This design was run with a modified .lib file in place of the original IHP SG13G2 PDK's. Gate delays, capacitances and power were changed (see the excerpt below), so these are not the results of the original IHP SG13G2. The PDK's .lef, .gds and wire RC files are unchanged.

`src/rtl/dti_global_parameters.sv`:
```
// Shared encodings for the load/store unit: decode-stage memory op and size codes,
// trap cause codes and the LSU state type.
package dti_global_parameters;

  localparam logic [2:0] MEMORY_TYPE_NONE          = 3'd0;
  localparam logic [2:0] MEMORY_TYPE_LOAD          = 3'd1;
  localparam logic [2:0] MEMORY_TYPE_LOAD_UNSIGNED = 3'd2;
  localparam logic [2:0] MEMORY_TYPE_STORE         = 3'd3;
  localparam logic [2:0] MEMORY_TYPE_INVALID       = 3'd4;

  localparam logic [1:0] MEMOP_SIZE_BYTE = 2'd0;
  localparam logic [1:0] MEMOP_SIZE_HALF = 2'd1;
  localparam logic [1:0] MEMOP_SIZE_WORD = 2'd2;

  localparam logic [5:0] CSR_CAUSE_NONE               = 6'd0;
  localparam logic [5:0] CSR_CAUSE_INVALID_INSTR      = 6'd2;
  localparam logic [5:0] CSR_CAUSE_LOAD_MISALIGNED    = 6'd4;
  localparam logic [5:0] CSR_CAUSE_LOAD_ACCESS_FAULT  = 6'd5;
  localparam logic [5:0] CSR_CAUSE_STORE_MISALIGNED   = 6'd6;
  localparam logic [5:0] CSR_CAUSE_STORE_ACCESS_FAULT = 6'd7;

  typedef enum logic [1:0] {
    IDLE = 2'd0,
    REQ  = 2'd1,
    WAIT = 2'd2,
    RESP = 2'd3
  } lsu_state_e;

  // Any size code other than byte/half is handled as a word access.
  function automatic logic is_misaligned(input logic [1:0] size, input logic [1:0] addr_lo);
    case (size)
      MEMOP_SIZE_BYTE: return 1'b0;
      MEMOP_SIZE_HALF: return addr_lo[0];
      default:         return |addr_lo;
    endcase
  endfunction

endpackage

```
`src/rtl/riscv_lsu_align.sv`:
```
// Combinational lane steering: byte enables, store data replication and
// load data shift/extension for a 32-bit little-endian data bus.
module riscv_lsu_align
  import dti_global_parameters::*;
(
  input  logic [1:0]  mem_size,
  input  logic [1:0]  addr_lo,
  input  logic        is_unsigned,
  input  logic [31:0] wdata,
  input  logic [31:0] bus_rdata,
  output logic [3:0]  be,
  output logic [31:0] lane_wdata,
  output logic [31:0] load_data
);

  logic [31:0] shifted;

  always_comb begin
    shifted    = bus_rdata >> {addr_lo, 3'b000};
    be         = 4'b1111;
    lane_wdata = wdata;
    load_data  = shifted;
    case (mem_size)
      MEMOP_SIZE_BYTE: begin
        be         = 4'b0001 << addr_lo;
        lane_wdata = {4{wdata[7:0]}};
        load_data  = is_unsigned ? {24'h0, shifted[7:0]} : {{24{shifted[7]}}, shifted[7:0]};
      end
      MEMOP_SIZE_HALF: begin
        be         = 4'b0011 << addr_lo;
        lane_wdata = {2{wdata[15:0]}};
        load_data  = is_unsigned ? {16'h0, shifted[15:0]} : {{16{shifted[15]}}, shifted[15:0]};
      end
      default: ;
    endcase
  end

endmodule

```
`src/rtl/riscv_lsu.sv`:
```
// Load/store unit: one outstanding data-bus access at a time, with alignment
// checking, lane steering and trap cause reporting on a one-cycle done pulse.
module riscv_lsu
  import dti_global_parameters::*;
(
  input  logic        clk,
  input  logic        rst_n,
  input  logic        req_valid,
  input  logic [2:0]  mem_op,
  input  logic [1:0]  mem_size,
  input  logic [31:0] addr,
  input  logic [31:0] wdata,
  input  logic        flush,
  output logic        stall,
  output logic        dbus_req,
  output logic        dbus_we,
  output logic [31:0] dbus_addr,
  output logic [3:0]  dbus_be,
  output logic [31:0] dbus_wdata,
  input  logic        dbus_gnt,
  input  logic        dbus_rvalid,
  input  logic [31:0] dbus_rdata,
  input  logic        dbus_err,
  output logic [31:0] rdata,
  output logic        done,
  output logic        exception,
  output logic [5:0]  exception_cause
);

  lsu_state_e  state_q, state_d;
  logic [31:0] addr_q, addr_d;
  logic [2:0]  op_q, op_d;
  logic [1:0]  size_q, size_d;
  logic [31:0] wdata_q, wdata_d;
  logic [31:0] rdata_q, rdata_d;
  logic        exc_q, exc_d;
  logic [5:0]  cause_q, cause_d;

  logic        op_is_store;
  logic        in_is_store;
  logic        op_accepted;
  logic [3:0]  be_w;
  logic [31:0] lane_wdata_w;
  logic [31:0] load_data_w;

  assign op_is_store = (op_q == MEMORY_TYPE_STORE);
  assign in_is_store = (mem_op == MEMORY_TYPE_STORE);
  assign op_accepted = (mem_op == MEMORY_TYPE_LOAD) || (mem_op == MEMORY_TYPE_LOAD_UNSIGNED) ||
                       (mem_op == MEMORY_TYPE_STORE) || (mem_op == MEMORY_TYPE_INVALID);

  riscv_lsu_align u_align (
    .mem_size    (size_q),
    .addr_lo     (addr_q[1:0]),
    .is_unsigned (op_q == MEMORY_TYPE_LOAD_UNSIGNED),
    .wdata       (wdata_q),
    .bus_rdata   (dbus_rdata),
    .be          (be_w),
    .lane_wdata  (lane_wdata_w),
    .load_data   (load_data_w)
  );

  always_ff @(posedge clk or negedge rst_n) begin
    if (!rst_n) begin
      state_q <= IDLE;
      addr_q  <= '0;
      op_q    <= MEMORY_TYPE_NONE;
      size_q  <= MEMOP_SIZE_BYTE;
      wdata_q <= '0;
      rdata_q <= '0;
      exc_q   <= 1'b0;
      cause_q <= CSR_CAUSE_NONE;
    end else begin
      state_q <= state_d;
      addr_q  <= addr_d;
      op_q    <= op_d;
      size_q  <= size_d;
      wdata_q <= wdata_d;
      rdata_q <= rdata_d;
      exc_q   <= exc_d;
      cause_q <= cause_d;
    end
  end

  always_comb begin
    state_d  = state_q;
    addr_d   = addr_q;
    op_d     = op_q;
    size_d   = size_q;
    wdata_d  = wdata_q;
    rdata_d  = rdata_q;
    exc_d    = exc_q;
    cause_d  = cause_q;
    stall    = 1'b0;
    dbus_req = 1'b0;
    done     = 1'b0;
    case (state_q)
      IDLE: begin
        if (req_valid && !flush && op_accepted) begin
          stall   = 1'b1;
          addr_d  = addr;
          op_d    = mem_op;
          size_d  = mem_size;
          wdata_d = wdata;
          rdata_d = '0;
          if (mem_op == MEMORY_TYPE_INVALID) begin
            exc_d   = 1'b1;
            cause_d = CSR_CAUSE_INVALID_INSTR;
            state_d = RESP;
          end else if (is_misaligned(mem_size, addr[1:0])) begin
            exc_d   = 1'b1;
            cause_d = in_is_store ? CSR_CAUSE_STORE_MISALIGNED : CSR_CAUSE_LOAD_MISALIGNED;
            state_d = RESP;
          end else begin
            exc_d   = 1'b0;
            cause_d = CSR_CAUSE_NONE;
            state_d = REQ;
          end
        end
      end
      REQ: begin
        stall    = 1'b1;
        dbus_req = 1'b1;
        if (dbus_gnt) begin
          state_d = WAIT;
        end else if (flush) begin
          state_d = IDLE;
        end
      end
      WAIT: begin
        // Past the grant the bus owes us a response, so flush no longer applies.
        stall = 1'b1;
        if (dbus_rvalid) begin
          rdata_d = (dbus_err || op_is_store) ? 32'h0 : load_data_w;
          exc_d   = dbus_err;
          cause_d = !dbus_err ? CSR_CAUSE_NONE :
                    op_is_store ? CSR_CAUSE_STORE_ACCESS_FAULT : CSR_CAUSE_LOAD_ACCESS_FAULT;
          state_d = RESP;
        end
      end
      RESP: begin
        done    = 1'b1;
        state_d = IDLE;
      end
      default: state_d = IDLE;
    endcase
  end

  // Bus fields are only driven while requesting so an idle bus reads all-zero.
  assign dbus_we         = dbus_req & op_is_store;
  assign dbus_addr       = dbus_req ? {addr_q[31:2], 2'b00} : 32'h0;
  assign dbus_be         = dbus_req ? be_w : 4'b0000;
  assign dbus_wdata      = dbus_req ? lane_wdata_w : 32'h0;
  assign rdata           = rdata_q;
  assign exception       = done & exc_q;
  assign exception_cause = exception ? cause_q : CSR_CAUSE_NONE;

endmodule
```
`config.mk`:
```
export PLATFORM = ihp-sg13g2
export DESIGN_NAME = riscv_lsu
export DESIGN_NICKNAME = d
export VERILOG_FILES = /design/src/rtl/dti_global_parameters.sv /design/src/rtl/riscv_lsu_align.sv /design/src/rtl/riscv_lsu.sv
export SDC_FILE = /design/constraint.sdc
export NUM_CORES = 1
export LEC_CHECK = 0
export ABC_AREA = 1
export BUFFER_PORTS_ARGS = -buffer_cell sg13g2_buf_2
export CAP_MARGIN = 20
export CORE_ASPECT_RATIO = 1.2
export CORE_MARGIN = 17
export CORE_UTILIZATION = 53
export DETAILED_ROUTE_END_ITERATION = 16
export GPL_TIMING_DRIVEN = 0
export LIB_FILES = /design/modified/sg13g2_stdcell_typ_1p20V_25C.lib
export PLACE_DENSITY_LB_ADDON = 0.3
export SLEW_MARGIN = 10
export SYNTH_ARGS = -nofsm -noshare
export SYNTH_HDL_FRONTEND = slang
export SYNTH_HIERARCHICAL = 1
export SYNTH_SLANG_ARGS = --single-unit
```
`constraint.sdc`:
```
create_clock -name clk -period 1.3 [get_ports clk]
set_input_delay 0.065 -clock clk [delete_from_list [all_inputs] [get_ports clk]]
set_output_delay 0.065 -clock clk [all_outputs]
set_load 0.1 [all_outputs]
```
`ihp-sg13g2_excerpts/config.mk`:
```
# Excerpt of ihp-sg13g2/config.mk
# The design's config.mk overrides what is set with ?=.
export DONT_USE_CELLS += \
sg13g2_lgcp_1 \
sg13g2_sighold \
sg13g2_slgcp_1 \
sg13g2_dfrbp_2
export MIN_ROUTING_LAYER    ?= Metal2
export MAX_ROUTING_LAYER    ?= Metal5
```
`ihp-sg13g2_excerpts/tech.lef`:
```
# Excerpt of ihp-sg13g2/lef/sg13g2_tech.lef
LAYER Metal2
  TYPE ROUTING ;
  DIRECTION VERTICAL ;
  PITCH 0.48 ;
  WIDTH 0.20 ;
END Metal2
LAYER Metal3
  TYPE ROUTING ;
  DIRECTION HORIZONTAL ;
  PITCH 0.42 ;
  WIDTH 0.20 ;
END Metal3
LAYER Metal4
  TYPE ROUTING ;
  DIRECTION VERTICAL ;
  PITCH 0.48 ;
  WIDTH 0.20 ;
END Metal4
LAYER Metal5
  TYPE ROUTING ;
  DIRECTION HORIZONTAL ;
  PITCH 0.42 ;
  WIDTH 0.20 ;
END Metal5
# Excerpt of ihp-sg13g2/lef/sg13g2_stdcell.lef
SITE CoreSite
  CLASS CORE ;
  SIZE 0.48 BY 3.78 ;
END CoreSite
```
`ihp-sg13g2_excerpts/setRC.tcl`:
```
# Excerpt of ihp-sg13g2/setRC.tcl
# Resistance in kohm and capacitance in pF, per um of wire. Final timing uses extracted values instead.
set_layer_rc -layer Metal2 -resistance 2.53519E-03 -capacitance 1.69121E-04
set_layer_rc -layer Metal3 -resistance 1.54329E-03 -capacitance 1.82832E-04
set_layer_rc -layer Metal4 -resistance 6.31424E-04 -capacitance 1.66454E-04
set_layer_rc -layer Metal5 -resistance 6.84051E-04 -capacitance 8.57431E-05
set_wire_rc -signal -resistance 2.07259E-03 -capacitance 1.73072E-04
set_wire_rc -clock -resistance 2.48603E-03 -capacitance 1.44812E-04
```
`ihp-sg13g2_excerpts/modified/cells.lib`:
```
/* modified .lib (not the original values) */
/* Excerpt of the modified library that the flow read. Cells: for some kinds of gate, the type with
   the most instances after synthesis of run 1. It also covers part of the worst setup path after
   layout of run 1. Delay tables are given for some arcs of that path, cut to the rows and columns
   near its slews and loads. Where several tables fit an arc's edges, the slowest sets its delay;
   tables that set no delay on this path are left out. The other tables are samples, cut to their
   first index points. Everything else is left out. */
/* /design/modified/sg13g2_stdcell_typ_1p20V_25C.lib (modified) */
library (sg13g2_stdcell_typ_1p20V_25C) {
  delay_model : table_lookup;
  capacitive_load_unit (1,pf);
  leakage_power_unit : "1pW";
  time_unit : "1ns";
  voltage_unit : "1V";
  nom_voltage : 1.2;
  power_lut_template (POWER_7x7ds1) {
    variable_1 : input_transition_time;
    variable_2 : total_output_net_capacitance;
  }
  lu_table_template (TIMING_DELAY_7x7ds1) {
    variable_1 : input_net_transition;
    variable_2 : total_output_net_capacitance;
  }
  power_lut_template (passive_POWER_7x1ds1) {
    variable_1 : input_transition_time;
  }
  cell (sg13g2_a21oi_1) {
    area : 9.072;
    cell_leakage_power : 153.399;
    pin (Y) {
      direction : "output";
      function : "!((A1*A2)+B1)";
      max_capacitance : 0.3;
      timing () {
        related_pin : "A1";
        timing_sense : negative_unate;
        timing_type : combinational;
        cell_rise (TIMING_DELAY_7x7ds1) {
          index_1 ("0.0186, 0.0966");
          index_2 ("0.001, 0.0234");
          values ( \
            "0.0501939, 0.191212", \
            "0.0777331, 0.225943" \
          );
        }
      }
    }
    pin (A1) {
      direction : "input";
      capacitance : 0.00355643;
      rise_capacitance : 0.00352339;
      fall_capacitance : 0.00358947;
    }
    pin (A2) {
      direction : "input";
      capacitance : 0.0035984;
      rise_capacitance : 0.00365307;
      fall_capacitance : 0.00354373;
    }
    pin (B1) {
      direction : "input";
      capacitance : 0.00339638;
      rise_capacitance : 0.00347958;
      fall_capacitance : 0.00331319;
    }
  }
  cell (sg13g2_buf_1) {
    area : 7.2576;
    cell_leakage_power : 114.73;
    pin (X) {
      direction : "output";
      function : "A";
      max_capacitance : 0.3;
      timing () {
        related_pin : "A";
        timing_sense : positive_unate;
        timing_type : combinational;
        cell_rise (TIMING_DELAY_7x7ds1) {
          index_1 ("0.0186, 0.0966");
          index_2 ("0.001, 0.0234, 0.039, 0.0648, 0.108, 0.18");
          values ( \
            "0.0407547, 0.0945583, 0.130291, 0.189272, 0.287795, 0.451999", \
            "0.0680389, 0.122367, 0.158157, 0.217046, 0.31572, 0.479844" \
          );
        }
      }
    }
    pin (A) {
      direction : "input";
      capacitance : 0.00224076;
      rise_capacitance : 0.0022698;
      fall_capacitance : 0.00221171;
    }
  }
  cell (sg13g2_buf_2) {
    area : 9.072;
    pin (X) {
      direction : "output";
      function : "A";
      max_capacitance : 0.6;
      timing () {
        related_pin : "A";
        timing_sense : positive_unate;
        timing_type : combinational;
        cell_fall (TIMING_DELAY_7x7ds1) {
          index_1 ("0.0186, 0.0966");
          index_2 ("0.001, 0.0468");
          values ( \
            "0.0500591, 0.100506", \
            "0.0798095, 0.131322" \
          );
        }
      }
    }
    pin (A) {
      direction : "input";
      capacitance : 0.00259307;
      rise_capacitance : 0.00263637;
      fall_capacitance : 0.00254976;
    }
  }
  cell (sg13g2_buf_8) {
    area : 23.5872;
    pin (X) {
      direction : "output";
      function : "A";
      max_capacitance : 2.4;
      timing () {
        related_pin : "A";
        timing_sense : positive_unate;
        timing_type : combinational;
        cell_rise (TIMING_DELAY_7x7ds1) {
          index_1 ("0.0186, 0.0966, 0.174, 0.3294");
          index_2 ("0.001, 0.1872");
          values ( \
            "0.0458137, 0.105543", \
            "0.0768164, 0.13751", \
            "0.0969863, 0.15929", \
            "0.126152, 0.192115" \
          );
        }
      }
    }
    pin (A) {
      direction : "input";
      capacitance : 0.00848012;
      rise_capacitance : 0.00862176;
      fall_capacitance : 0.00833849;
    }
  }
  cell (sg13g2_dfrbpq_1) {
    area : 48.9888;
    cell_leakage_power : 393.097;
    pin (Q) {
      direction : "output";
      function : "IQ";
      max_capacitance : 0.3;
      timing () {
        related_pin : "CLK";
        timing_sense : non_unate;
        timing_type : rising_edge;
        cell_rise (TIMING_DELAY_7x7ds1) {
          index_1 ("0.0186, 0.0966");
          index_2 ("0.001, 0.0234, 0.039");
          values ( \
            "0.134428, 0.190538, 0.22779", \
            "0.166739, 0.223344, 0.260695" \
          );
        }
      }
    }
    pin (CLK) {
      direction : "input";
      capacitance : 0.00304665;
      rise_capacitance : 0.00326629;
      fall_capacitance : 0.0027904;
      internal_power () {
        rise_power (passive_POWER_7x1ds1) {
          index_1 ("0.0186, 0.0966, 0.174");
          values ( \
            "0.0114887, 0.0110869, 0.0111144" \
          );
        }
      }
    }
    pin (D) {
      direction : "input";
      capacitance : 0.00156158;
      rise_capacitance : 0.00155048;
      fall_capacitance : 0.00157269;
    }
    pin (RESET_B) {
      direction : "input";
      capacitance : 0.00559533;
      rise_capacitance : 0.00560625;
      fall_capacitance : 0.00558622;
    }
    ff (IQ,IQN) {
      clear : "RESET_B'";
      clocked_on : "CLK";
      next_state : "D";
    }
  }
  cell (sg13g2_inv_1) {
    area : 5.4432;
    cell_leakage_power : 67.4134;
    pin (Y) {
      direction : "output";
      function : "!(A)";
      max_capacitance : 0.3;
    }
    pin (A) {
      direction : "input";
      capacitance : 0.00329757;
      rise_capacitance : 0.00335708;
      fall_capacitance : 0.00323807;
    }
  }
  cell (sg13g2_inv_4) {
    area : 10.8864;
    pin (Y) {
      direction : "output";
      function : "!(A)";
      max_capacitance : 1.2;
      timing () {
        related_pin : "A";
        timing_sense : negative_unate;
        timing_type : combinational;
        cell_rise (TIMING_DELAY_7x7ds1) {
          index_1 ("0.0186, 0.0966");
          index_2 ("0.001, 0.0936");
          values ( \
            "0.0108615, 0.0548662", \
            "0.0201929, 0.0824356" \
          );
        }
      }
    }
    pin (A) {
      direction : "input";
      capacitance : 0.0129043;
      rise_capacitance : 0.0131356;
      fall_capacitance : 0.0126728;
    }
  }
  cell (sg13g2_mux2_1) {
    area : 18.144;
    cell_leakage_power : 256.193;
    pin (X) {
      direction : "output";
      function : "(!S*A0)+(S*A1)";
      max_capacitance : 0.3;
      timing () {
        related_pin : "S";
        timing_sense : negative_unate;
        timing_type : combinational;
        when : "(A0 * !A1)";
        cell_fall (TIMING_DELAY_7x7ds1) {
          index_1 ("0.174, 0.3294");
          index_2 ("0.001, 0.0234");
          values ( \
            "0.11596, 0.155492", \
            "0.134269, 0.173858" \
          );
        }
      }
      internal_power () {
        related_pin : "S";
        rise_power (POWER_7x7ds1) {
          index_1 ("0.0186, 0.0966, 0.174");
          index_2 ("0.001, 0.0234, 0.039");
          values ( \
            "0.0106198, 0.0110651, 0.0110973", \
            "0.010513, 0.0109357, 0.011004", \
            "0.0104764, 0.0108163, 0.0108884" \
          );
        }
      }
    }
    pin (A0) {
      direction : "input";
      capacitance : 0.0040596;
      rise_capacitance : 0.00412159;
      fall_capacitance : 0.0039976;
    }
    pin (A1) {
      direction : "input";
      capacitance : 0.00421153;
      rise_capacitance : 0.00427327;
      fall_capacitance : 0.00414979;
    }
    pin (S) {
      direction : "input";
      capacitance : 0.00737345;
      rise_capacitance : 0.00744102;
      fall_capacitance : 0.00730588;
    }
  }
  cell (sg13g2_nand2_1) {
    area : 7.2576;
    cell_leakage_power : 81.2456;
    pin (Y) {
      direction : "output";
      function : "!(A*B)";
      max_capacitance : 0.3;
      internal_power () {
        related_pin : "B";
        rise_power (POWER_7x7ds1) {
          index_1 ("0.0186, 0.0966");
          index_2 ("0.001, 0.0234, 0.039");
          values ( \
            "0.00287722, 0.00309485, 0.00305844", \
            "0.00265221, 0.00289405, 0.00290172" \
          );
        }
      }
    }
    pin (A) {
      direction : "input";
      capacitance : 0.00369399;
      rise_capacitance : 0.00374738;
      fall_capacitance : 0.0036406;
    }
    pin (B) {
      direction : "input";
      capacitance : 0.00381199;
      rise_capacitance : 0.00396292;
      fall_capacitance : 0.00366106;
    }
  }
  cell (sg13g2_nand3_1) {
    area : 9.072;
    pin (Y) {
      direction : "output";
      function : "!(A*B*C)";
      max_capacitance : 0.3;
      timing () {
        related_pin : "A";
        timing_sense : negative_unate;
        timing_type : combinational;
        cell_rise (TIMING_DELAY_7x7ds1) {
          index_1 ("0.0186, 0.0966");
          index_2 ("0.001, 0.0234");
          values ( \
            "0.0240815, 0.084024", \
            "0.0463365, 0.124426" \
          );
        }
      }
    }
    pin (A) {
      direction : "input";
      capacitance : 0.00368611;
      rise_capacitance : 0.00373215;
      fall_capacitance : 0.00364006;
    }
    pin (B) {
      direction : "input";
      capacitance : 0.00385215;
      rise_capacitance : 0.00398708;
      fall_capacitance : 0.00371721;
    }
    pin (C) {
      direction : "input";
      capacitance : 0.00381334;
      rise_capacitance : 0.00396832;
      fall_capacitance : 0.00365836;
    }
  }
  cell (sg13g2_nor2_1) {
    area : 7.2576;
    cell_leakage_power : 114.434;
    pin (Y) {
      direction : "output";
      function : "!(A+B)";
      max_capacitance : 0.3;
      timing () {
        related_pin : "A";
        timing_sense : negative_unate;
        timing_type : combinational;
        cell_rise (TIMING_DELAY_7x7ds1) {
          index_1 ("0.0186, 0.0966, 0.174");
          index_2 ("0.001, 0.0234, 0.039");
          values ( \
            "0.0461427, 0.190209, 0.288966", \
            "0.0721717, 0.224444, 0.323533", \
            "0.0863148, 0.254316, 0.354669" \
          );
        }
      }
    }
    pin (A) {
      direction : "input";
      capacitance : 0.00428736;
      rise_capacitance : 0.00424717;
      fall_capacitance : 0.00432754;
    }
    pin (B) {
      direction : "input";
      capacitance : 0.00411587;
      rise_capacitance : 0.00421981;
      fall_capacitance : 0.00401193;
    }
  }
  cell (sg13g2_o21ai_1) {
    area : 9.072;
    cell_leakage_power : 112.71;
    pin (Y) {
      direction : "output";
      function : "!((A1+A2)*B1)";
      max_capacitance : 0.3;
      timing () {
        related_pin : "A1";
        timing_sense : negative_unate;
        timing_type : combinational;
        cell_rise (TIMING_DELAY_7x7ds1) {
          index_1 ("0.0186, 0.0966");
          index_2 ("0.001, 0.0234");
          values ( \
            "0.062831, 0.210209", \
            "0.0896274, 0.24067" \
          );
        }
      }
    }
    pin (A1) {
      direction : "input";
      capacitance : 0.00354013;
      rise_capacitance : 0.00363739;
      fall_capacitance : 0.00344287;
    }
    pin (A2) {
      direction : "input";
      capacitance : 0.00350763;
      rise_capacitance : 0.00370392;
      fall_capacitance : 0.00331134;
    }
    pin (B1) {
      direction : "input";
      capacitance : 0.00337011;
      rise_capacitance : 0.0034646;
      fall_capacitance : 0.00327562;
    }
  }
  cell (sg13g2_tielo) {
    area : 7.2576;
    cell_leakage_power : 37.6012;
    pin (L_LO) {
      direction : "output";
      function : "0";
    }
  }
  cell (sg13g2_xnor2_1) {
    area : 14.5152;
    cell_leakage_power : 165.552;
    pin (Y) {
      direction : "output";
      function : "!(A^B)";
      max_capacitance : 0.3;
      timing () {
        related_pin : "B";
        timing_sense : positive_unate;
        timing_type : combinational;
        when : "A";
        cell_fall (TIMING_DELAY_7x7ds1) {
          index_1 ("0.0186, 0.0966");
          index_2 ("0.001, 0.0234, 0.039");
          values ( \
            "0.0453221, 0.10281, 0.142892", \
            "0.0654935, 0.124501, 0.164722" \
          );
        }
      }
    }
    pin (A) {
      direction : "input";
      capacitance : 0.00607153;
      rise_capacitance : 0.00610738;
      fall_capacitance : 0.00603569;
    }
    pin (B) {
      direction : "input";
      capacitance : 0.00549537;
      rise_capacitance : 0.00551838;
      fall_capacitance : 0.00547237;
    }
  }
}
```
The following results are with the modified .lib, not the original.
**Cells and area after synthesis of run 1, for the excerpt's cell types**

Instances and area:

| cell type | count | area (um2) |
|---|---|---|
| nand2_1 | 199 | 1444.3 |
| mux2_1 | 124 | 2249.9 |
| inv_1 | 118 | 642.3 |
| dfrbpq_1 | 107 | 5241.8 |
| o21ai_1 | 48 | 435.5 |
| nand3_1 | 35 | 317.5 |
| nor2_1 | 33 | 239.5 |
| buf_1 | 22 | 159.7 |
| buf_2 | 18 | 163.3 |
| buf_8 | 6 | 141.5 |
| inv_4 | 2 | 21.8 |
| a21oi_1 | 2 | 18.1 |
| xnor2_1 | 1 | 14.5 |
| tielo | 1 | 7.3 |
| other types (10) | 29 | 422.8 |
| total | 745 | 11519.6 |

**Worst setup path after layout of run 1, arc by arc**

With extracted wires. A load is pins plus wire; the timer also models wire resistance, so a delay can differ from the table's value at that load.

- Path type: in2reg
- Arrival at the input port: 0.0650 ns

Arcs:

| cell type | arc | edges | wire delay to the input (ns) | input slew (ns) | load (pF) | arc delay (ns) |
|---|---|---|---|---|---|---|
| dlygate4sd3_1 | A -> X | fall -> fall | 0.0000 | 0.0000 | 0.0043 | 0.2952 |
| buf_2 | A -> X | fall -> fall | 0.0000 | 0.0331 | 0.0181 | 0.0744 |
| inv_4 | A -> Y | fall -> rise | 0.0002 | 0.0326 | 0.0212 | 0.0228 |
| nand2_2 | B -> Y | rise -> fall | 0.0000 | 0.0198 | 0.0072 | 0.0445 |
| xnor2_1 | B -> Y | fall -> fall | 0.0000 | 0.0307 | 0.0120 | 0.0767 |
| nand3_1 | A -> Y | fall -> rise | 0.0001 | 0.0545 | 0.0041 | 0.0438 |
| buf_1 | A -> X | rise -> rise | 0.0000 | 0.0382 | 0.0149 | 0.0809 |
| buf_4 | A -> X | rise -> rise | 0.0002 | 0.0563 | 0.0175 | 0.0857 |
| buf_2 | A -> X | rise -> rise | 0.0002 | 0.0289 | 0.0790 | 0.1435 |
| buf_8 | A -> X | rise -> rise | 0.0027 | 0.1362 | 0.0194 | 0.0932 |
| buf_1 | A -> X | rise -> rise | 0.0001 | 0.0234 | 0.0760 | 0.2158 |
| mux2_1 | S -> X | rise -> fall | 0.0013 | 0.2563 | 0.0057 | 0.1340 |

- Arrival: 1.3805 ns
- Required time: 1.4334 ns
- Path slack: 0.0529 ns

The following results are with the modified .lib, not the original.
==> run metrics, run 1 <==
share of layout cells above drive strength 1=28.26%; CTS clk-pin slew, worst paths=0.02 ns; placed cell areas=13,920 um2; pwr dens=1330 nW/um2; Clock Tree Root=buf_8; FF+latch count, synth=107; Cells after Synth=745; failing checks=fanout limit; outcome=complete, but fails checks; YS warnings=4; IO buf count=213; Layout Utilization=77.12%; clk buf depth=2; Worst path max stage delay=0.30 ns; Req. time, crit path=1.43 ns; FMAX=801.9 MHz; drt pass-1 iters=4; Worst-Skew Late Latency=0.23 ns; Tcrit/Tclk final=95.93%; antenna-violating nets left=0; Finished Cell Area=16,400 um2; r2r startpoint=addr_q[0]; first-pass GRT wire length=45,680 um; CTS H-tree lvls=4; wire per inst=28.85 um; initial core utilization=54.18%; worst min-delay path category=input pin to flop; GPL Wtd Cong=0.5750; worst-path fanout max=8; Leak Pwr=390.3 nW; flop2flop setup slack=0.08 ns; Synth Area per Inst=15.46 um2; io pins=219; mapped cell area=11,520 um2; Die Wd=168.6 um; Layout area overhead=42.34%; Iteration-0 DRC Markers=527; CTS tree=built; Vias/cell=5.653; Final Max Slew Viols=0; TritonCTS Buffers=17; n_taps=0; sequential area share after synthesis=45.50%; DRC errors left=0; CP Launch Type=input pin; critical path data arrival time=1.38 ns; Reg2Reg Capture Point=rdata[6]; antenna violations before repair=0; routed via count=6,320; Slew headroom=88.05%; total negative slack=0 ns; # nets final=1,223; CP endpoint=addr_q[14]; Critical path origin=mem_op[1]; Post-DP HPWL=22,410 um; Site Rows=42; crit path cell chain=dlygate4sd3_1 > buf_2 > inv_4 > nand2_2 > xnor2_1 > nand3_1 > buf_1 > buf_4 > buf_2 > buf_8 > buf_1 > mux2_1; largest net degree at the start of global routing=17; WHS=0.01976 ns; Worst Setup End Kind=flop; core area=21,260 um2; die height=195.5 um; Slew @ Worst Pin=0.2996 ns; Final Setup Violations=0; Final min period=1.247 ns; R2R depth=11; gr usage total=12.44%; Worst Clk Skew=0.003178 ns; Setup CP Type=input pin to flop; Final Hold Viols=0; die area=32,960 um2; Routed WL=32,250 um; Hold Startpoint=mem_size[1]; CTS Sinks=107; global route overflow=0; pins over their fanout limit=1; Unique masters post-synth=24; vias in the first global route=6,250; Max IR drop VDD=38,230 uV; Crit-path slowest cell=dlygate4sd3_1; antenna fix cells=0; max cap viols=0
[layout by cell type (no fill, tap or decap), types with 2 or more instances in the layout]
cell type	instances
buf_16	20
nand3_1	35
inv_4	3
buf_8	31
dlygate4sd3_1	68
nor2b_1	3
a21oi_1	2
buf_4	20
nand2_2	10
o21ai_1	48
dfrbpq_1	104
nor2_1	30
buf_1	62
dfrbpq_2	3
tielo	5
buf_2	218
nor2_2	5
inv_2	5
nand2b_1	3
nand2_1	194
mux2_1	124
inv_1	121
[Yosys cell counts]
library cell	count	area [um2]
mux2_1	124	2250
nand3b_1	1	12.70
nand2_2	5	54.43
nand2b_2	1	14.52
buf_4	6	87.09
nand2b_1	3	27.22
inv_4	2	21.77
nor2_1	33	239.5
xnor2_1	1	14.52
a21oi_1	2	18.14
tielo	1	7.258
dfrbpq_1	107	5242
nor2b_1	3	27.22
buf_1	22	159.7
inv_1	118	642.3
a21o_1	1	12.70
inv_2	4	29.03
nand2_1	199	1444
nor2_2	2	21.77
buf_16	3	136.1
o21ai_1	48	435.5
nand3_1	35	317.5
buf_2	18	163.3
buf_8	6	141.5
[registers in the layout (all words and copies together), names as in the netlist]
signal,count
exc_q,1
state_q,2
addr_q,32
rdata,32
wdata_q,32
cause_q,3
size_q,2
op_q,3
[per-stage QoR]
step | std cells | total power, mW | setup WS (ns)
2_1_floorplan | 749 | 15.80 | -0.1227
3_3_place_gp | 962 | 17.63 | -0.1125
3_5_place_dp | 1022 | 17.99 | -0.2052
4_1_cts | 1113 | 21.19 | 0.0008032
5_1_grt | 1118 | 22.61 | -0.04282
6_report | 1118 | 21.81 | 0.05289
[routing by layer]
| metal | routed length, um | vias up | GRT usage [%] | part of all wire [%] |
|---|---|---|---|---|
| Metal4 | 2430 | 0 | 0.6248 | 7.5 |
| Metal5 | 0 | - | 0 | 0 |
| Metal2 | 16790 | 2893 | 32.56 | 52 |
| Metal3 | 13030 | 288 | 18.23 | 40 |
| Metal1 | - | 3139 | - | - |
[repair_timing]
| action | in CTS | in global routing |
|---|---|---|
| resized for setup | 64 | 41 |
| hold endpoints to repair | 68 | 0 |
| pin swaps | 1 | 2 |
| setup endpoints to repair | 105 | 73 |
| setup buffers | 1 | 5 |
| cloned | 0 | 0 |
| hold buffers | 68 | 0 |
[final cells by class]
| class | instances | area (um2) |
|---|---|---|
| fill | 849 | 4864 |
| buffer | 55 | 698.5 |
| inverter | 124 | 700.4 |
| clock buffer | 17 | 749.3 |
| multi-input combinational | 458 | 4919 |
| tie | 5 | 36.29 |
| sequential | 107 | 5247 |
| clock inverter | 5 | 27.22 |
| timing repair buffer | 347 | 4019 |
[where the power goes]
group / switching (mW) / internal (mW) / total (mW)
Clock: 1.02 / 1.67 / 2.69
Combinational: 7.42 / 4.30 / 11.7
Sequential: 0.713 / 6.69 / 7.40
[cell families after synthesis]
logic type	Yosys count	share of synthesized area [%]
mux	124	19.53
xor+xnor	1	0.1260
flops	107	45.50
simple gates	282	18.74
other cells	1	0.06300
compound gates	51	4.048
buf+inv	179	11.99
[how the worst min path moves through the flow]
stage / depth (start not counted) / to / slack, ns
3_3_place_gp: 2 / wdata_q[7] / 0.20
6_report: 3 / size_q[1] / 0.02
5_1_grt: 3 / state_q[1] / 0.01
2_1_floorplan: 0 / addr_q[0] / 0.15
4_1_cts: 3 / size_q[1] / 0.003
3_5_place_dp: 2 / wdata_q[3] / 0.20
[worst max-delay path, delay by kind of cell]
kind,cells,cell delay (ns)
XOR/XNOR,1,0.08
buffers and inverters,8,1.01
multiplexers,1,0.13
AND/OR/NAND/NOR,2,0.08
No activity file was read; power rests on OpenSTA's default activity.
==> run 2: changes to the inputs <==
--- a/config.mk
+++ b/config.mk
@@ -12,6 +12,7 @@
 export CORE_MARGIN = 17
 export CORE_UTILIZATION = 53
 export DETAILED_ROUTE_END_ITERATION = 16
+export GPL_ROUTABILITY_DRIVEN = 0
 export GPL_TIMING_DRIVEN = 0
 export LIB_FILES = /design/modified/sg13g2_stdcell_typ_1p20V_25C.lib
 export PLACE_DENSITY_LB_ADDON = 0.3
==> constraint.sdc (replaced) <==
create_clock -name clk -period 1.3 [get_ports clk]
set_input_delay 0.13 -clock clk [delete_from_list [all_inputs] [get_ports clk]]
set_output_delay 0.13 -clock clk [all_outputs]
set_load 0.1 [all_outputs]
The following results are with the modified .lib, not the original.
==> run metrics, run 2 (synthesis gave the netlist of run 1 again) <==
Worst-Skew Late Latency=0.23 ns (about the same); Die Wd=168.6 um (unchanged); antenna-violating nets left=0 (unchanged); antenna fix cells=0 (unchanged); commonest non-fill, non-tap cell in the layout=buf_2; global route overflow=0 (unchanged); pins over their fanout limit=1 (unchanged); Slew headroom=88.30% (+0.25 points); P_sw=9.051 mW (-1.1%); Metal4 WL=1491 um (-39%); FMAX=781.6 MHz (-2.5%); most frequent cells in the layout=buf_2 (205), nand2_1 (193), mux2_1 (124); IO buf count=213 (unchanged); Iteration-0 DRC Markers=477 (-9.5%); CTS H-tree lvls=4 (unchanged); wire length on Metal2=14,990 um (-11%); Metal3 routed wirelength=12,340 um (-5.3%); Cell Int Power=12.90 mW (+1.9%); failing checks=fanout limit; CTS Sinks=107 (unchanged); Worst Setup End Kind=primary output; Final Max Slew Viols=0 (unchanged); largest net degree at the start of global routing=17 (unchanged); RSZ-0062 raised after global routing=yes; # nets final=1,163 (-4.9%); Final Setup Violations=0 (unchanged); antenna violations before repair=0 (unchanged); n_taps=0 (unchanged); power share of the clock group=12.2% (about the same); R2R depth=11 (unchanged); Post-DP HPWL=22,410 um (unchanged); Clock Tree Root=buf_8; routed via count=5,874 (-7.1%); worst min-delay path category=input pin to flop; DRC errors left=0 (unchanged); core area=21,260 um2 (unchanged); combinational share of power=54.2% (+0.5 points); Tcrit/Tclk final=98.41% (+2.5 points); Layout area overhead=35.45%; Max IR drop VDD=51,370 uV (+34%); wire per inst=27.25 um (-5.5%); CTS tree=built; worst-path fanout max=7 (-1); Req. time, crit path=1.17 ns (-0.26 ns); io pins=219 (unchanged); share of layout cells above drive strength 1=29.77% (+1.5 points); first-pass GRT wire length=42,070 um (-7.9%); Slew @ Worst Pin=0.2933 ns (-0.006293 ns); Routed WL=28,830 um (-11%); initial core utilization=54.18% (unchanged); Net Sw Frac=41.24% (-0.74 points); Leak Pwr=397.0 nW (+1.7%); Crit-path slowest cell=dfrbpq_2; Final min period=1.279 ns (+0.03225 ns); Site Rows=42 (unchanged); CTS clk-pin slew, worst paths=0.02 ns (about the same); # fillers=976 (+15%); Worst path max stage delay=0.17 ns (-0.13 ns); TritonCTS Buffers=17 (unchanged); Power Total=21.95 mW (+0.65%); outcome=complete, but fails checks; Final Hold Viols=0 (unchanged); CP Launch Type=flop; critical path data arrival time=1.15 ns (-0.23 ns); drt pass-1 iters=4 (unchanged); die height=195.5 um (unchanged); Layout Utilization=73.39% (-3.7 points); Setup CP Type=flop to primary output; die area=32,960 um2 (unchanged); clk buf depth=2 (unchanged); Vias/cell=5.552 (-1.8%); gr usage total=11.43% (-1.0 points); Seq pwr share=33.6% (-0.3 points); crit path cell chain=buf_8 > buf_16 > nor2_2 > buf_8 > buf_1 > nand2_1 > nand3_1 > nand2_1 > inv_1 > buf_4; Worst Clk Skew=0.003730 ns (+0.0005523 ns); vias in the first global route=5,939 (-5.0%); hold path cells=2 (-1); pwr dens=1407 nW/um2 (+5.8%); max cap viols=0 (unchanged)
## run 2: per-layer routing
layer / vias up / share of wire (%) / GRT usage, %
Metal1: 3015 / - / -
Metal2: 2670 / 52 / 28.86
Metal3: 187 / 43 / 17.48
Metal4: 2 / 5.2 / 0.6792
Metal5: - / 0.042 / 0
## run 2: cell type report
class / count / area (um2) / area share, %
flip-flops and latches: 107 / 5247 / 33.63
multi-input cells: 458 / 4926 / 31.57
repair buffers: 287 / 3166 / 20.29
plain buffers: 55 / 753.0 / 4.826
clock buffers: 17 / 749.3 / 4.802
inverters: 124 / 698.5 / 4.477
tie cells: 5 / 36.29 / 0.2326
clock inverters: 5 / 27.22 / 0.1744
## run 2: worst paths after layout
check                                from              to  slack (ns)
worst max-delay path            size_q[1]  dbus_wdata[30]        0.02
worst min-delay path             addr[19]      addr_q[19]        0.03
worst max register to register  addr_q[0]        rdata[6]        0.06
worst min register to register  rdata[30]       rdata[30]        0.24
max in group asynchronous           rst_n      wdata_q[9]        0.40
min in group asynchronous           rst_n       addr_q[9]        0.35
## run 2: worst max-delay path, delay by kind of cell, from the launching register on
kind                   cells  cell delay [ns]
buffers and inverters      6             0.45
and+or+nand+nor            4             0.30
DFF                        1             0.17
## run 2: repair_timing
item                                    4_1_cts  5_1_grt
hold buffers                                  0        0
endpoints found under the setup margin      127      108
gates resized for setup                      90       40
hold endpoints to repair                      0        0
setup buffers                                 3       11
pin swaps                                     1        3
## run 2: power by group through the flow
stage / Clock (mW) / Combinational, mW / Sequential, mW
2_1_floorplan: 0 / 7.60 / 8.20
3_3_place_gp: 0 / 10.3 / 7.36
3_5_place_dp: 0 / 10.6 / 7.37
4_1_cts: 2.70 / 11.3 / 7.37
5_1_grt: 2.81 / 12.5 / 7.49
6_report: 2.67 / 11.9 / 7.38
## run 2: stage by stage
stage / hold WS, ns / TNS [ns] / std cells / setup slack (ns) / instance area [um2]
4_1_cts: 0.01530 / 0 / 1047 / 0.0002777 / 15250
3_5_place_dp: 0.2382 / -9.890 / 1022 / -0.2155 / 13920
3_3_place_gp: 0.2373 / -15.43 / 962 / -0.1775 / 13480
2_1_floorplan: 0.2134 / -0.5631 / 749 / -0.1877 / 11550
5_1_grt: 0.008357 / -0.1187 / 1058 / -0.05098 / 15600
6_report: 0.03120 / 0 / 1058 / 0.02064 / 15600
==> run 3: changes to the inputs <==
--- a/config.mk
+++ b/config.mk
@@ -8,9 +8,11 @@
 export ABC_AREA = 1
 export BUFFER_PORTS_ARGS = -buffer_cell sg13g2_buf_2
 export CAP_MARGIN = 20
+export CELL_PAD_IN_SITES_DETAIL_PLACEMENT = 1
+export CELL_PAD_IN_SITES_GLOBAL_PLACEMENT = 2
 export CORE_ASPECT_RATIO = 1.2
 export CORE_MARGIN = 17
-export CORE_UTILIZATION = 53
+export CORE_UTILIZATION = 33
 export DETAILED_ROUTE_END_ITERATION = 16
 export GPL_ROUTABILITY_DRIVEN = 0
 export GPL_TIMING_DRIVEN = 0
The following results are with the modified .lib, not the original.
==> run metrics, run 3 (synthesis gave the netlist of run 1 again) <==
outcome=complete, but fails checks; failing checks=fanout limit; Finished Cell Area=16,020 um2 (+2.7%); Worst Setup End Kind=primary output; largest net degree at the start of global routing=17 (unchanged); TritonCTS Buffers=17 (unchanged); wire per inst=30.09 um (+10%); n_taps=0 (unchanged); # nets final=1,184 (+1.8%); IO buf count=213 (unchanged); drt pass-1 iters=6 (+2); FMAX=799.9 MHz (+2.3%); Worst Clk Skew=0.004428 ns (+0.0006977 ns); Leak Pwr=841.7 nW (+110%); first-pass GRT wire length=47,330 um (+13%); R2R depth=13 (+2); Iteration-0 DRC Markers=232 (-51%); Post-DP HPWL=25,930 um (+16%); antenna fix cells=0 (unchanged); pins over their fanout limit=1 (unchanged); Vias/cell=5.334 (-3.9%); CTS Sinks=107 (unchanged); CTS H-tree lvls=4 (unchanged); CTS clk-pin slew, worst paths=0.02 ns (about the same); CP Launch Type=flop; Req. time, crit path=1.17 ns (about the same); placed cell areas=13,920 um2 (unchanged); Final Setup Violations=0 (unchanged); max cap viols=0 (unchanged); most frequent cells in the layout=buf_2 (208), nand2_1 (192), mux2_1 (124); share of layout cells above drive strength 1=30.49% (+0.72 points); die area=48,820 um2 (+48%); worst min-delay path category=input pin to flop; initial core utilization=33.84% (-20 points); Metal3 routed wirelength=14,510 um (+18%); pwr dens=1388 nW/um2 (-1.4%); Layout area overhead=39.05%; core area=34,040 um2 (+60%); Hold Startpoint=addr[6]; Routed WL=32,470 um (+13%); Worst-Skew Late Latency=0.24 ns (about the same); r2r startpoint=size_q[1]; die height=238.7 um (+22%); worst-path fanout max=8 (+1); flop2flop setup slack=0.09 ns (+0.03 ns); routed via count=5,755 (-2.0%); Power Total=22.23 mW (+1.3%); antenna-violating nets left=0 (unchanged); Die Wd=204.6 um (+21%); Min-Delay Endpoint=addr_q[6]; commonest non-fill, non-tap cell in the layout=buf_2; gr usage total=8.728% (-2.7 points); Setup CP Type=flop to primary output; DRC errors left=0 (unchanged); vias in the first global route=6,327 (+6.5%); Slew headroom=87.36% (-0.94 points); hold path cells=2 (unchanged); RSZ-0062 raised after global routing=yes; Clock Tree Root=buf_8; Metal4 WL=295 um (-80%); Slew @ Worst Pin=0.3168 ns (+0.02357 ns); antenna violations before repair=0 (unchanged); Final Max Slew Viols=0 (unchanged); clk buf depth=2 (unchanged); CTS tree=built; Reg2Reg Capture Point=rdata[26]; global route overflow=0 (unchanged); Final Hold Viols=0 (unchanged); io pins=219 (unchanged); Tcrit/Tclk final=96.17% (-2.2 points); wire length on Metal2=17,660 um (+18%); Site Rows=53 (+26%); critical path data arrival time=1.12 ns (-0.03 ns); Final min period=1.250 ns (-0.02913 ns); Max IR drop VDD=21,140 uV (-59%)
-- run 3: how the worst max path moves through the flow --
stage | depth (start not counted) | endpoint | from
2_1_floorplan | 4 | exception_cause[0] | state_q[1]
3_3_place_gp | 1 | wdata_q[20] | rst_n
3_5_place_dp | 13 | rdata[30] | size_q[1]
4_1_cts | 12 | rdata[1] | addr_q[0]
5_1_grt | 11 | dbus_wdata[10] | size_q[1]
6_report | 11 | dbus_wdata[11] | size_q[1]
-- run 3: where the power goes --
part / internal, mW / switching [mW] / total, mW
clock: 1.67 / 1.05 / 2.72
combinational: 4.71 / 7.45 / 12.2
sequential: 6.69 / 0.655 / 7.35
-- run 3: critical path: stages (launching register included) --
cell      delay, ns
dfrbpq_2       0.18
buf_8          0.07
buf_16         0.05
nor2_2         0.04
buf_8          0.08
buf_16         0.06
buf_16         0.06
buf_1          0.06
o21ai_1        0.08
nand2_1        0.07
inv_1          0.04
buf_8          0.09
-- run 3: layer usage --
metal | up-vias | global-route usage, % | share of wire (%)
Metal5 | - | 0 | 0
Metal4 | 0 | 0 | 0.91
Metal3 | 33 | 14.15 | 45
Metal2 | 2660 | 21.51 | 54
Metal1 | 3062 | - | -
-- run 3: cell type report --
| cell class | instances | area, um2 |
|---|---|---|
| clock buffer | 17 | 749.3 |
| multi-input combinational | 458 | 4930 |
| inverter | 124 | 698.5 |
| clock inverter | 5 | 27.22 |
| buffer | 55 | 762.0 |
| fill | 2359 | 18020 |
| timing repair buffer | 308 | 3565 |
| tie | 5 | 36.29 |
| sequential | 107 | 5249 |
-- run 3: metrics by stage --
stage	utilization [%]	setup slack, ns	setup TNS [ns]	hold WS (ns)	instances
finish	47.05	0.04977	0	0.02891	1079
global route	47.05	-0.05222	-0.2354	0.0002249	1079
CTS	44.98	0.0002012	0	0.0001240	1049
detailed placement	40.88	-0.3931	-15.89	0.2376	1022
global placement	39.60	-0.3209	-27.66	0.2381	962
floorplan	-	-0.1877	-0.5631	0.2134	749
-- run 3: what timing repair did --
item,in CTS,in global routing
gates resized for setup,103,54
hold endpoints to repair,0,16
hold buffers,0,16
gates cloned,0,0
setup buffers,5,14
pin swaps,4,10
setup endpoints to repair,126,116
